[src/rtl/ripple_add_sequencer_if.sv]
// Operand/result handshake bundle for the nibble-serial adder.
// The master side supplies operands and takes results; the slave side is the adder.
interface ripple_add_sequencer_if #(
    parameter int WIDTH = 16
) ();
    logic             in_valid;
    logic             in_ready;
    logic [WIDTH-1:0] in_a;
    logic [WIDTH-1:0] in_b;
    logic             in_cin;
    logic             out_valid;
    logic             out_ready;
    logic [WIDTH-1:0] out_sum;
    logic             out_cout;
    logic             out_ovf;

    modport master (
        output in_valid, in_a, in_b, in_cin, out_ready,
        input  in_ready, out_valid, out_sum, out_cout, out_ovf
    );

    modport slave (
        input  in_valid, in_a, in_b, in_cin, out_ready,
        output in_ready, out_valid, out_sum, out_cout, out_ovf
    );
endinterface

[src/rtl/ripple_add_sequencer.sv]
// Multi-cycle WIDTH-bit adder that reuses one 4-bit ripple slice, LSB nibble first,
// carrying between nibbles through a register.
module ripple_adder (
    input  logic [3:0] a,
    input  logic [3:0] b,
    input  logic       cin,
    output logic [3:0] sum,
    output logic       cout
);
    logic [4:0] c;

    assign c[0] = cin;
    for (genvar i = 0; i < 4; i++) begin : g_fa
        assign sum[i]   = a[i] ^ b[i] ^ c[i];
        assign c[i + 1] = (a[i] & b[i]) | (c[i] & (a[i] ^ b[i]));
    end
    assign cout = c[4];
endmodule

module ripple_add_sequencer #(
    parameter  int WIDTH   = 16,
    localparam int NIBBLES = WIDTH / 4
) (
    input  logic                  clk,
    input  logic                  rst,
    ripple_add_sequencer_if.slave bus
);
    localparam int IDX_W = (NIBBLES > 1) ? $clog2(NIBBLES) : 1;

    if ((WIDTH % 4) != 0 || WIDTH < 4) begin : g_bad_width
        $error("ripple_add_sequencer: WIDTH must be a multiple of 4 and at least 4");
    end

    typedef enum logic [1:0] {IDLE, RUN, DONE} state_t;

    state_t           state_q, state_d;
    logic [IDX_W-1:0] idx_q;
    logic             carry_q;
    logic [WIDTH-1:0] a_q, b_q, res_q, res_d;
    logic [WIDTH-1:0] sum_q;
    logic             cout_q, ovf_q;

    logic             in_ready, out_valid;
    logic             accept, last;
    logic [3:0]       a_nib, b_nib, s_sum;
    logic             s_cout, ovf_d;

    assign accept = in_ready && bus.in_valid;
    assign last   = (idx_q == IDX_W'(NIBBLES - 1));

    ripple_adder u_slice (
        .a    (a_nib),
        .b    (b_nib),
        .cin  (carry_q),
        .sum  (s_sum),
        .cout (s_cout)
    );

    // Nibble select into the slice and merge of its sum into the working result
    always_comb begin
        a_nib = '0;
        b_nib = '0;
        res_d = res_q;
        for (int n = 0; n < NIBBLES; n++) begin
            if (idx_q == IDX_W'(n)) begin
                a_nib            = a_q[4*n +: 4];
                b_nib            = b_q[4*n +: 4];
                res_d[4*n +: 4]  = s_sum;
            end
        end
    end

    assign ovf_d = (a_q[WIDTH-1] == b_q[WIDTH-1]) && (s_sum[3] != a_q[WIDTH-1]);

    always_ff @(posedge clk) begin
        if (rst) state_q <= IDLE;
        else     state_q <= state_d;
    end

    always_comb begin
        state_d   = state_q;
        in_ready  = 1'b0;
        out_valid = 1'b0;
        case (state_q)
            IDLE: begin
                in_ready = !rst;
                if (bus.in_valid && !rst) state_d = RUN;
            end
            RUN: begin
                if (last) state_d = DONE;
            end
            DONE: begin
                out_valid = 1'b1;
                if (bus.out_ready) state_d = IDLE;
            end
            default: state_d = IDLE;
        endcase
    end

    // Operands are captured only on accept; outputs update only on the final pass
    always_ff @(posedge clk) begin
        if (rst) begin
            idx_q   <= '0;
            carry_q <= 1'b0;
            a_q     <= '0;
            b_q     <= '0;
            res_q   <= '0;
            sum_q   <= '0;
            cout_q  <= 1'b0;
            ovf_q   <= 1'b0;
        end else begin
            case (state_q)
                IDLE: begin
                    if (accept) begin
                        a_q     <= bus.in_a;
                        b_q     <= bus.in_b;
                        carry_q <= bus.in_cin;
                        idx_q   <= '0;
                    end
                end
                RUN: begin
                    res_q   <= res_d;
                    carry_q <= s_cout;
                    if (last) begin
                        idx_q  <= '0;
                        sum_q  <= res_d;
                        cout_q <= s_cout;
                        ovf_q  <= ovf_d;
                    end else begin
                        idx_q  <= idx_q + IDX_W'(1);
                    end
                end
                default: ;
            endcase
        end
    end

    assign bus.in_ready  = in_ready;
    assign bus.out_valid = out_valid;
    assign bus.out_sum   = sum_q;
    assign bus.out_cout  = cout_q;
    assign bus.out_ovf   = ovf_q;
endmodule

[src/flat_wrapper.sv]
// flat-port wrapper written by rule: the top's interface ports become plain ports
module ripple_add_sequencer_flat 
#(
    parameter  int WIDTH   = 16,
    localparam int NIBBLES = WIDTH / 4
)
  (clk, rst, bus_in_valid, bus_in_a, bus_in_b, bus_in_cin, bus_out_ready, bus_in_ready, bus_out_valid, bus_out_sum, bus_out_cout, bus_out_ovf);
  ripple_add_sequencer_if #(.WIDTH(WIDTH)) bus_i ();
  input  logic clk;
  input  logic rst;
  input wire logic [$bits(bus_i.in_valid)-1:0] bus_in_valid;
  input wire logic [$bits(bus_i.in_a)-1:0] bus_in_a;
  input wire logic [$bits(bus_i.in_b)-1:0] bus_in_b;
  input wire logic [$bits(bus_i.in_cin)-1:0] bus_in_cin;
  input wire logic [$bits(bus_i.out_ready)-1:0] bus_out_ready;
  output wire logic [$bits(bus_i.in_ready)-1:0] bus_in_ready;
  output wire logic [$bits(bus_i.out_valid)-1:0] bus_out_valid;
  output wire logic [$bits(bus_i.out_sum)-1:0] bus_out_sum;
  output wire logic [$bits(bus_i.out_cout)-1:0] bus_out_cout;
  output wire logic [$bits(bus_i.out_ovf)-1:0] bus_out_ovf;
  assign bus_i.in_valid = bus_in_valid;
  assign bus_i.in_a = bus_in_a;
  assign bus_i.in_b = bus_in_b;
  assign bus_i.in_cin = bus_in_cin;
  assign bus_i.out_ready = bus_out_ready;
  assign bus_in_ready = bus_i.in_ready;
  assign bus_out_valid = bus_i.out_valid;
  assign bus_out_sum = bus_i.out_sum;
  assign bus_out_cout = bus_i.out_cout;
  assign bus_out_ovf = bus_i.out_ovf;
  ripple_add_sequencer #(.WIDTH(WIDTH)) u_core (.clk(clk), .rst(rst), .bus(bus_i));
endmodule
[config.mk]
export PLATFORM = asap7
export DESIGN_NAME = ripple_add_sequencer_flat
export DESIGN_NICKNAME = d
export VERILOG_FILES = /design/src/rtl/ripple_add_sequencer_if.sv /design/src/rtl/ripple_add_sequencer.sv /design/src/flat_wrapper.sv
export SDC_FILE = /design/constraint.sdc
export NUM_CORES = 1
export LEC_CHECK = 0
export ABC_AREA = 1
export BUFFER_PORTS_ARGS = -buffer_cell BUFx2_ASAP7_75t_R
export CAP_MARGIN = 30
export CORE_ASPECT_RATIO = 0.6
export CORE_MARGIN = 1
export CORE_UTILIZATION = 42
export CORNER = TC
export DETAILED_ROUTE_END_ITERATION = 10
export SETUP_SLACK_MARGIN = 50.0
export SLEW_MARGIN = 20
export SYNTH_ARGS = -nofsm -noshare
export SYNTH_HDL_FRONTEND = slang
export SYNTH_HIERARCHICAL = 1
export SYNTH_MINIMUM_KEEP_SIZE = 0
export SYNTH_SLANG_ARGS = --single-unit
[constraint.sdc]
# times in ps, capacitances in fF
create_clock -name clk -period 550 [get_ports clk]
set_input_delay 82.5 -clock clk [delete_from_list [all_inputs] [get_ports clk]]
set_output_delay 82.5 -clock clk [all_outputs]
set_load 2 [all_outputs]
# ---- Word-level counts from Yosys, hierarchy flattened
# Cells that the tools add are included.
dict set report word_totals {
  ff_bits 71
}
dict set report classes {
  add_sub_neg 1
  eq_ne 11
  muxes 23
  bitwise_logic 20
  reduce_logical 11
}
# operator count
set op_table {}
lappend op_table {{4-bit 2-to-1 mux} 12}
lappend op_table {{2-bit 2-to-1 mux} 5}
lappend op_table {{1-bit AND} 8}
lappend op_table {{1-bit bitwise XOR} 8}
lappend op_table {{2-bit equality test (second input constant)} 3}
lappend op_table {{2-bit by 1-bit != test with 1-bit output (second input constant)} 3}
lappend op_table {{2-bit case mux with 3 select lines} 1}
lappend op_table {{2-bit AND reduction} 3}
lappend op_table {{2-bit by 1-bit equality test with 1-bit output (second input constant)} 2}
lappend op_table {{2-bit zero test} 2}
lappend op_table {{1-bit bitwise OR} 4}
lappend op_table {{2-bit case mux with 2 select lines} 1}
lappend op_table {{1-bit logical AND} 3}
lappend op_table {{1-bit 2-to-1 mux} 3}
lappend op_table {{3-bit AND reduction} 1}
lappend op_table {{2-bit by 1-bit adder with 2-bit output (second input constant)} 1}
lappend op_table {{2-bit != test (second input constant)} 1}
lappend op_table {{1-bit case mux with 2 select lines} 1}
lappend op_table {{2-bit nonzero test} 1}
lappend op_table {{1-bit equality test} 1}
lappend op_table {{1-bit zero test} 1}
lappend op_table {{1-bit != test} 1}

# ---- Longest topological paths before layout
# Gate-level depths: netlist of the first run.
dict set report logic_depth {
  word_depth 15
  depth_mapped 18
}

# ---- Modules after synthesis
# The synthesis of the first run kept the hierarchy.
# module n_inst cells_each area_per_inst_um2
set by_module_without_submodules {}
lappend by_module_without_submodules {ripple_add_sequencer 1 429 52.998}
lappend by_module_without_submodules {ripple_adder 1 12 1.400}

# ---- Worst setup path before layout of the first run
# Ideal clock, no wire load.
dict set report synth_timing {
  kind {flip-flop to flip-flop}
  start {reg u_core.idx_q[1]}
  end {reg u_core.sum_q[11], in the netlist u_core/bus.out_sum[11]}
  setup_time_ps 20.6
  t_arrival_ps 465.2
  path_slack_ps 64.2
  path_stages_with_launch 18
  synth_period_minus_slack_ps 485.8
  cell_sequence {DFFHQNx1 -> INVx1 -> NOR2x1 -> BUFx3 -> AOI22x1 -> NAND2x1 -> FAx1 -> INVx3 -> FAx1 -> INVx3 -> FAx1 -> INVx3 -> FAx1 -> INVx3 -> INVx1 -> NAND2x1 -> AOI21x1 -> NOR2x1}
}
dict set report synth_between {
  elab_chain_cells 14
}
# element line_no
set synth_lines {}
lappend synth_lines {{start, declared} ripple_add_sequencer.sv:37} ;# logic [IDX_W-1:0] idx_q;
lappend synth_lines {{start signal, assigned} ripple_add_sequencer.sv:130} ;# idx_q <= idx_q + IDX_W'(1);
lappend synth_lines {{2-bit zero test} ripple_add_sequencer.sv:65} ;# if (idx_q == IDX_W'(n)) begin
lappend synth_lines {{4-bit 2-to-1 mux (3 in a row)} ripple_add_sequencer.sv:65}
lappend synth_lines {{4-bit 2-to-1 mux *} ripple_add_sequencer.sv:65}
lappend synth_lines {{net u_core.b_nib[0]} ripple_add_sequencer.sv:45} ;# logic [3:0] a_nib, b_nib, s_sum;
lappend synth_lines {{1-bit bitwise XOR} ripple_add_sequencer.sv:15} ;# assign c[i + 1] = (a[i] & b[i]) | (c[i] & (a[i] ^ b[i]));
lappend synth_lines {{1-bit AND} ripple_add_sequencer.sv:15}
lappend synth_lines {{1-bit bitwise OR *} ripple_add_sequencer.sv:15}
lappend synth_lines {{1-bit AND *} ripple_add_sequencer.sv:15}
lappend synth_lines {{1-bit bitwise OR *} ripple_add_sequencer.sv:15}
lappend synth_lines {{1-bit AND *} ripple_add_sequencer.sv:15}
lappend synth_lines {{1-bit bitwise OR *} ripple_add_sequencer.sv:15}
lappend synth_lines {{1-bit bitwise XOR *} ripple_add_sequencer.sv:14} ;# assign sum[i] = a[i] ^ b[i] ^ c[i];
lappend synth_lines {{net u_core.s_sum[3]} ripple_add_sequencer.sv:45}
lappend synth_lines {{4-bit 2-to-1 mux *} ripple_add_sequencer.sv:65}
lappend synth_lines {{end signal, assigned} ripple_add_sequencer.sv:126} ;# sum_q <= res_d;
lappend synth_lines {{end, declared} ripple_add_sequencer.sv:40} ;# logic [WIDTH-1:0] sum_q;
# The timed path passes the listed nets; every way through them passes the cells marked *.
# A chain may end at the register's enable or synchronous reset.

# ---- Worst setup path in the final report of the first run
dict set report layout_timing {
  start {reg u_core.idx_q[0]}
  end {reg u_core.sum_q[11], in the netlist u_core/bus.out_sum[11]}
}
# Same word-level chain as after synthesis.

==> results of run 1 <==
## power by group
part	switching, mW	internal [mW]
clock network	0.0520	0.0916
registers	0.00426	0.154
logic	0.0499	0.0250
total	0.106	0.271
## cell usage in the layout (no fill, tap or decap), drive strengths merged
| cell type | count |
|---|---|
| NAND3 | 4 |
| FA | 4 |
| AOI22 | 12 |
| OAI21 | 53 |
| INV | 73 |
| OA21 | 2 |
| AO21 | 13 |
| AND3 | 2 |
| NOR3 | 1 |
| NOR2 | 32 |
| AOI21 | 29 |
| NAND2 | 124 |
| DFFHQN | 67 |
| BUF | 85 |
## how the worst max path moves through the flow
stage | from | endpoint | slack [ps]
finish | u_core/idx_q[0] | u_core/bus.out_sum[11] | 80
global route | u_core/idx_q[0] | u_core/bus.out_sum[3] | 62
CTS | u_core/idx_q[1] | u_core/bus.out_sum[3] | 53
detailed placement | u_core/idx_q[0] | u_core/bus.out_sum[3] | 41
global placement | u_core/idx_q[0] | u_core/bus.out_sum[7] | 45
floorplan | u_core/idx_q[1] | u_core/bus.out_sum[11] | 64
## cell type report
| class | count | area, um^2 |
|---|---|---|
| well taps | 64 | 1.87 |
| inverters | 73 | 3.57 |
| clock buffers | 16 | 2.55 |
| flip-flops and latches | 67 | 19.6 |
| fillers | 682 | 64.6 |
| multi-input cells | 276 | 28.5 |
| repair buffers | 69 | 5.74 |
## cells by family (layout without fill, tap and decap cells)
logic type      count (synthesis)  count (layout)  share of synthesized area
buf+inv                        98             158                      0.119
fa+ha+maj                       4               4                     0.0150
simple gates                  163             163                      0.274
compound gates                109             109                      0.233
flops                          67              67                      0.359
## routing by layer
metal	global-route usage	vias up	part of all wire	routed length, um
M7	0	-	0	0
M6	0	0	0	0
M5	0.0190	0	0.030	30
M4	0.0296	36	0.087	88
M3	0.116	189	0.39	399
M2	0.188	1926	0.49	498
M1	-	1458	-	-
## metrics by stage
step           instances  power (mW)  hold WS [ps]  setup WS (ps)
2_1_floorplan        441       0.227          66.8           64.2
3_3_place_gp         542       0.236          67.8           45.2
3_5_place_dp         544       0.237          66.6           40.7
4_1_cts              560       0.377          36.9           53.3
5_1_grt              565       0.387          35.6           61.8
6_report             565       0.377          39.0           79.8
## cells in the mapped netlist, drive strengths merged
master,n
AOI21,29
NAND2,124
AO21,13
AND3,2
NOR3,1
DFFHQN,67
OA21,2
NAND3,4
INV,73
BUF,25
FA,4
OAI21,53
AOI22,12
NOR2,32
## flip-flops by register name, indices dropped and copies added, names as in the netlist
| register | count |
|---|---|
| u_core/a_q | 16 |
| u_core/idx_q | 2 |
| u_core/bus.out_sum | 16 |
| u_core/bus.out_ovf | 1 |
| u_core/carry_q | 1 |
| u_core/state_q | 2 |
| u_core/bus.out_cout | 1 |
| u_core/res_q | 12 |
| u_core/b_q | 16 |
## repair_timing
| action | CTS | global route |
|---|---|---|
| endpoints found under the setup margin | 6 | 6 |
| resized for setup | 4 | 3 |
| setup buffers | 0 | 5 |
| pin swaps | 1 | 2 |
| hold endpoints to repair | 0 | 0 |
## worst max-delay path, cell delays in order (launching register included)
cell and delay [ps]:
DFFHQNx2 79, INVx2 25, NOR2x2 25, AOI22x1 21, NAND2x1 16, FAx1 34
INVx3 12, FAx1 30, INVx3 12, FAx1 31, INVx3 14, FAx1 61
INVx3 22, INVx1 21, NAND2x1 24, AOI21x1 13, NOR2x1 15
==> metrics.txt, run 1 <==
Post-Route WL between 1 and 1.5 mm; top-area cell type share of the netlist area 0.359; CTS max path bufs 2; port bufs between 50 and 60; H-tree depth 3; post-synthesis sequential area ratio 0.359; critical path arrival 520 ps; worst reg-to-reg setup slack approximately 80 ps; Final Util 0.489; Hold Path End u_core/b_q[10]; Startpoint Class flip-flop; P_leak about 55 nW; largest net degree at the start of global routing 66; Pre-Repair DR Iteration Count 4; syn_nets just under 500; setup tns final 0 ps; Final ANT Viol Nets 0; via count around 3.6k; HP Class in -> reg; Max-cap violations 0; fraction of final layout cells with drive strength greater than 1 0.220; global-route wire length before repair approximately 1.6 mm; vias in the first global route around 3.3k; reg-to-reg endpoint u_core/bus.out_sum[11]; Final Hold Vio Count 0; Worst-Skew Late Latency between 60 and 70 ps; hold_sp bus_in_b[10]; Core Region 126 um^2; antenna cell count 0; die area ~180 um^2; Mapped Area 54.4 um^2; Worst setup EP type flip-flop; #FFs+latches synth 67; Ports between 50 and 60; number of core rows 32; DR DRC count 0; number of CTS-inserted buffers 9; status finished clean; critical path class reg -> reg; cells after synthesis 441; Synth Area per Inst roughly 0.12 um^2; final instance area between 60 and 70 um^2; top area cells in the synthesized netlist DFFHQNx1 36%, NAND2x1 19%, OAI21x1 11%; cts hold-fix bufs 0; Clock Tree Root BUFx4; drt via density 6.39; nets 537; Final Cycle Share 0.855; Total Routing Usage GR 0.0720; Final min period roughly 470 ps; crit path max fanout 6; maximum vdd drop approximately 1.9 mV; Initial Util 0.430; Warnings, synthesis 34; clk sinks 67; Slew Viols, Final 0; Setup violations, final 0; clock slew at reported path FFs about 22 ps; area after detailed placement 58.6 um^2; post-DP HPWL about 770 um; CTS tree done; unrepaired setup endpoints after global routing false; GP Congestion ~0.56; Worst R2R Start u_core/idx_q[0]; PwrDens slightly above 6000 nW/um^2; Hold Path Depth 3; Area growth syn-to-layout 13.6%; Slew headroom 0.276; Max Clk Rate ~2100 MHz; Tightest Pin Transition between 200 and 250 ps; per-cell routed wire length between 1.5 and 2 um; Die Y-Extent between 10 and 15 um; Yosys top cell by area DFFHQNx1; GRT overflow 0; skew final 4.19 ps; initial DRC count 58; Worst R2R Path Depth 16; synth unique cells 23; Die X 16.7 um; Critical Path RT about 600 ps
No activity file was read; power rests on OpenSTA's default activity.
==> run 2, diff against run 1 <==
- CORE_UTILIZATION: 42 -> 55
- CTS_BUF_LIST: default -> BUFx8_ASAP7_75t_R
- PLACE_DENSITY: default -> 0.78
==> metrics.txt, run 2 (same netlist as run 1, synthesis figures left out) <==
status finished clean (unchanged); via count 3588 (was 3609); die area 144 um^2 (was 181 um^2); port bufs 56 (unchanged); Total Routing Usage GR 0.0849 (was 0.0720); commonest non-fill, non-tap cell in the layout NAND2x1 (unchanged); Clock Tree Root BUFx8 (was BUFx4); Final ANT Viol Nets 0 (unchanged); DR DRC count 0 (unchanged); GP Congestion 0.574 (was 0.560); Initial Util 0.562 (was 0.430); skew final 3.43 ps (was 4.19 ps); Slew Viols, Final 0 (unchanged); Final Cycle Share 0.879 (was 0.855); Worst-Skew Late Latency 54 ps (was 63 ps); hold_sp bus_in_a[2] (was bus_in_b[10]); fraction of final layout cells with drive strength greater than 1 0.214 (was 0.220); reg-to-reg endpoint u_core/res_q[7] (was u_core/bus.out_sum[11]); per-cell routed wire length 1.73 um (was 1.80 um); GRT overflow 0 (unchanged); clock slew at reported path FFs 16 ps (was 22 ps); Worst setup EP type flip-flop (unchanged); number of core rows 28 (was 32); Post-Route WL 959 um (was 1.02 mm); PwrDens 5780 nW/um^2 (was 6100 nW/um^2); H-tree depth 3 (unchanged); Die X 14.8 um (was 16.7 um); crit-path max cell delay 80 ps (was 79 ps); Hold Path Depth 3 (unchanged); Final Util 0.627 (was 0.489); antenna cell count 0 (unchanged); P_leak 53.6 nW (was 55.1 nW); number of CTS-inserted buffers 9 (unchanged); vias in the first global route 3408 (was 3301); cts hold-fix bufs 0 (unchanged); critical path class reg -> reg (unchanged); nets 535 (was 537); worst reg-to-reg setup slack 67 ps (was 80 ps); Critical Path RT 586 ps (was 600 ps); final non-filler cell total 555 (was 565); setup tns final 0 ps (unchanged); Placed Cells 536 (was 544); CTS tree done (unchanged); Worst R2R Path Depth 16 (unchanged); clk sinks 67 (unchanged); Hold Path End u_core/a_q[2] (was u_core/b_q[10]); maximum vdd drop 1.76 mV (was 1.88 mV); HP Class in -> reg (unchanged); most frequent cells in the layout 120 x NAND2x1, 65 x DFFHQNx1, 60 x INVx1 (was 120 x NAND2x1, 65 x DFFHQNx1, 59 x INVx1); worst-path cell chain INVx2 -> NOR2x2 -> AOI22x1 -> NAND2x1 -> FAx1 -> INVx3 -> FAx1 -> INVx3 -> FAx1 -> INVx3 -> FAx1 -> INVx3 -> INVx1 -> NAND2x1 -> NAND2x1 -> AOI21x1 (was INVx2 -> NOR2x2 -> AOI22x1 -> NAND2x1 -> FAx1 -> INVx3 -> FAx1 -> INVx3 -> FAx1 -> INVx3 -> FAx1 -> INVx3 -> INVx1 -> NAND2x1 -> AOI21x1 -> NOR2x1); Ports 57 (unchanged); initial DRC count 23 (was 58); post-DP HPWL 729 um (was 766 um); unrepaired setup endpoints after global routing false (unchanged); critical path arrival 519 ps (was 520 ps); Final min period 483 ps (was 470 ps); global-route wire length before repair 1.57 mm (was 1.60 mm); Startpoint Class flip-flop (unchanged); # fillers 551 (was 682); dpl ws 41.7 ps (was 40.7 ps); Design Power 351 uW (was 377 uW); Slew headroom 0.453 (was 0.276); Pre-Repair DR Iteration Count 2 (was 4); CTS max path bufs 2 (unchanged); Setup violations, final 0 (unchanged); Final Hold Vio Count 0 (unchanged); Die Y-Extent 9.70 um (was 10.8 um); Area growth syn-to-layout 11.6% (was 13.6%); Worst R2R Start u_core/idx_q[1] (was u_core/idx_q[0]); post-route setup slack 66.6 ps (was 79.8 ps); drt via density 6.46 (was 6.39); Max-cap violations 0 (unchanged); Core Region 96.8 um^2 (was 126 um^2); crit path max fanout 7 (was 6); largest net degree at the start of global routing 66 (unchanged); Max Clk Rate 2070 MHz (was 2130 MHz); Slowest-stage cell, CP DFFHQNx2 (unchanged); Worst Setup SP u_core/idx_q[1] (was u_core/idx_q[0]); Tightest Pin Transition 175 ps (was 232 ps)
run 2: where the power goes:
part | total (mW) | internal (mW) | switching (mW)
Combinational | 0.0737 | 0.0241 | 0.0495
Sequential | 0.160 | 0.156 | 0.00432
Clock | 0.117 | 0.0604 | 0.0569
run 2: cell type report:
| class | count | area [um^2] | area share |
|---|---|---|---|
| Timing Repair Buffer | 67 | 5.34 | 0.0879 |
| Tap cell | 56 | 1.63 | 0.0269 |
| Multi-Input combinational cell | 276 | 28.5 | 0.470 |
| Clock buffer | 9 | 1.57 | 0.0259 |
| Clock inverter | 7 | 0.525 | 0.00865 |
| Inverter | 73 | 3.56 | 0.0586 |
| Sequential cell | 67 | 19.6 | 0.322 |
run 2: worst max-delay path by stage:
| stage | slack, ps | cells past startpoint | end |
|---|---|---|---|
| floorplan | 64 | 17 | u_core/bus.out_sum[11] |
| global placement | 55 | 16 | u_core/bus.out_sum[7] |
| detailed placement | 42 | 16 | u_core/bus.out_sum[7] |
| CTS | 54 | 16 | u_core/res_q[7] |
| global route | 52 | 16 | u_core/res_q[7] |
| finish | 67 | 16 | u_core/res_q[7] |
run 2: worst max-delay path: cells and delay by family (launching register included):
| family | cells | cell delay [ps] |
|---|---|---|
| fa+ha+maj | 4 | 158 |
| buf+inv | 6 | 109 |
| simple gates | 4 | 82 |
| flops | 1 | 80 |
| compound gates | 2 | 35 |
run 2: repair_timing:
| action | CTS | global route |
|---|---|---|
| resized for setup | 4 | 2 |
| setup buffers | 0 | 2 |
| setup endpoints to repair | 6 | 6 |
| pin swaps | 1 | 2 |
run 2: per-stage QoR:
step | hold WS [ps] | instance area (um^2)
floorplan | 66.8 | 54.4
global placement | 67.6 | 57.9
detailed placement | 68.1 | 57.9
CTS | 49.8 | 60.2
global route | 49.2 | 60.7
finish | 50.9 | 60.7
run 2: per-layer routing:
metal | up-vias | share of wire | GRT usage | routed length, um
M1 | 1454 | - | - | -
M2 | 1898 | 0.44 | 0.216 | 422
M3 | 202 | 0.41 | 0.137 | 396
M4 | 34 | 0.12 | 0.0407 | 111
M5 | 0 | 0.029 | 0.0249 | 28
M6 | 0 | 0 | 0 | 0
M7 | - | 0 | 0 | 0
==> run 3, diff against run 2 <==
--- a/config.mk
+++ b/config.mk
@@ -12,3 +12,3 @@
 export CORE_MARGIN = 1
-export CORE_UTILIZATION = 55
+export CORE_UTILIZATION = 60
 export CORNER = TC
@@ -16,4 +16,4 @@
 export DETAILED_ROUTE_END_ITERATION = 10
-export PLACE_DENSITY = 0.78
-export SETUP_SLACK_MARGIN = 50.0
+export PLACE_DENSITY = 0.84
+export SETUP_SLACK_MARGIN = 30.0
 export SLEW_MARGIN = 20
==> constraint.sdc (replaced) <==
# times in ps, capacitances in fF
create_clock -name clk -period 550 [get_ports clk]
set_input_delay 55 -clock clk [delete_from_list [all_inputs] [get_ports clk]]
set_output_delay 55 -clock clk [all_outputs]
set_load 2 [all_outputs]
==> metrics.txt, run 3 (same netlist as run 1, synthesis figures left out) <==
status finished clean (unchanged); Setup violations, final 0 (unchanged); post-DP HPWL 715 um (was 729 um); most frequent cells in the layout 120 x NAND2x1, 67 x DFFHQNx1, 64 x INVx1 (was 120 x NAND2x1, 65 x DFFHQNx1, 60 x INVx1); Final Cycle Share 0.900 (was 0.879); nets 533 (was 535); PwrDens 5860 nW/um^2 (was 5780 nW/um^2); number of core rows 27 (was 28); clk sinks 67 (unchanged); Max-cap violations 0 (unchanged); dpl ws 36.8 ps (was 41.7 ps); H-tree depth 3 (unchanged); Initial Util 0.609 (was 0.562); via count 3572 (was 3588); critical path arrival 530 ps (was 519 ps); Worst-Skew Late Latency 52 ps (was 54 ps); critical path class reg -> reg (unchanged); Max Clk Rate 2020 MHz (was 2070 MHz); largest net degree at the start of global routing 52 (was 66); Ports 57 (unchanged); Total Routing Usage GR 0.0923 (was 0.0849); Final min period 495 ps (was 483 ps); number of CTS-inserted buffers 9 (unchanged); Die X 14.3 um (was 14.8 um); final non-filler cell total 551 (was 555); clock slew at reported path FFs 15 ps (was 16 ps); post-route setup slack 55.2 ps (was 66.6 ps); Tightest Pin Transition 175 ps (about the same); maximum vdd drop 1.51 mV (was 1.76 mV); die area 134 um^2 (was 144 um^2); antenna cell count 0 (unchanged); port bufs 56 (unchanged); DR DRC count 0 (unchanged); crit path max fanout 7 (unchanged); Final Hold Vio Count 0 (unchanged); Design Power 354 uW (was 351 uW); Slew headroom 0.452 (was 0.453); CTS tree done (unchanged); Worst setup EP type flip-flop (unchanged); Slew Viols, Final 0 (unchanged); Final ANT Viol Nets 0 (unchanged); global-route wire length before repair 1.56 mm (was 1.57 mm); Critical Path RT 585 ps (was 586 ps); Area growth syn-to-layout 11.1% (was 11.6%); Startpoint Class flip-flop (unchanged); unrepaired setup endpoints after global routing false (unchanged); Core Region 89.4 um^2 (was 96.8 um^2); Placed Cells 534 (was 536); P_leak 53.1 nW (was 53.6 nW); GP Congestion 0.540 (was 0.574); CTS max path bufs 2 (unchanged); skew final 2.61 ps (was 3.43 ps); vias in the first global route 3380 (was 3408); drt via density 6.48 (was 6.46); HP Class in -> reg (unchanged); initial DRC count 94 (was 23); Post-Route WL 957 um (was 959 um); cts hold-fix bufs 0 (unchanged); Die Y-Extent 9.38 um (was 9.70 um); fraction of final layout cells with drive strength greater than 1 0.195 (was 0.214); Hold Slack 25.0 ps (was 50.9 ps); GRT overflow 0 (unchanged); Clock Tree Root BUFx8 (unchanged); setup tns final 0 ps (unchanged); post-CTS setup buffers 0 (unchanged); commonest non-fill, non-tap cell in the layout NAND2x1 (unchanged); Pre-Repair DR Iteration Count 3 (was 2); per-cell routed wire length 1.74 um (was 1.73 um)
==> run 3: cell count changes in the layout (fill, tap and decap cells not counted), sizes merged <==
cell / previous run / this run
INV: 80 / 78
==> run 3: worst paths after layout <==
kind	slack, ps	end	cells after the start	startpoint
max	55	u_core/res_q[11]	16	u_core/idx_q[0]
min	25	u_core/b_q[2]	3	bus_in_b[2]
max reg2reg	55	u_core/res_q[11]	16	u_core/idx_q[0]
min reg2reg	68	u_core/bus.out_sum[7]	3	u_core/bus.out_sum[7]
==> run 3: worst max-delay path: stages (launching register included) <==
cell and delay, ps:
DFFHQNx1 77, NAND2x2 39, INVx2 30, AOI22x1 24
NAND2x1 17, FAx1 35, INVx3 13, FAx1 32
INVx3 12, FAx1 30, INVx3 12, FAx1 60
INVx3 22, INVx1 22, NAND2x1 24, NAND2x1 13
AOI21x1 13
==> run 3: timing repair <==
action / 4_1_cts / 5_1_grt
endpoints found under the setup margin: 0 / 6
gates resized for setup: 0 / 1
hold endpoints to repair: 0 / 0
==> run 3: report_power, final <==
group          internal, mW  switching (mW)  leakage [nW]
Clock                0.0693          0.0518          2.81
Sequential            0.156         0.00434          14.9
Combinational        0.0235          0.0495          35.4
Total                 0.249           0.106          53.1
==> run 3: layout make-up <==
class	instances	area [um^2]
clock buffers	11	1.92
clock inverters	5	0.248
inverters	73	3.54
flip-flops and latches	67	19.5
repair buffers	65	5.22
fillers	481	28.9
well taps	54	1.57
multi-input cells	276	28.4
==> run 3: routing by layer <==
| layer | vias up | track usage | wire length (um) |
|---|---|---|---|
| M7 | - | 0 | 0 |
| M6 | 0 | 0 | 0 |
| M5 | 0 | 0.0287 | 29 |
| M4 | 38 | 0.0357 | 103 |
| M3 | 197 | 0.156 | 407 |
| M2 | 1887 | 0.232 | 417 |
| M1 | 1450 | - | - |
==> run 3: through the flow <==
step	cell area [um^2]	utilization
2_1_floorplan	54.4	-
3_3_place_gp	57.9	0.648
3_5_place_dp	57.9	0.648
4_1_cts	60.1	0.673
5_1_grt	60.4	0.676
6_report	60.4	0.676
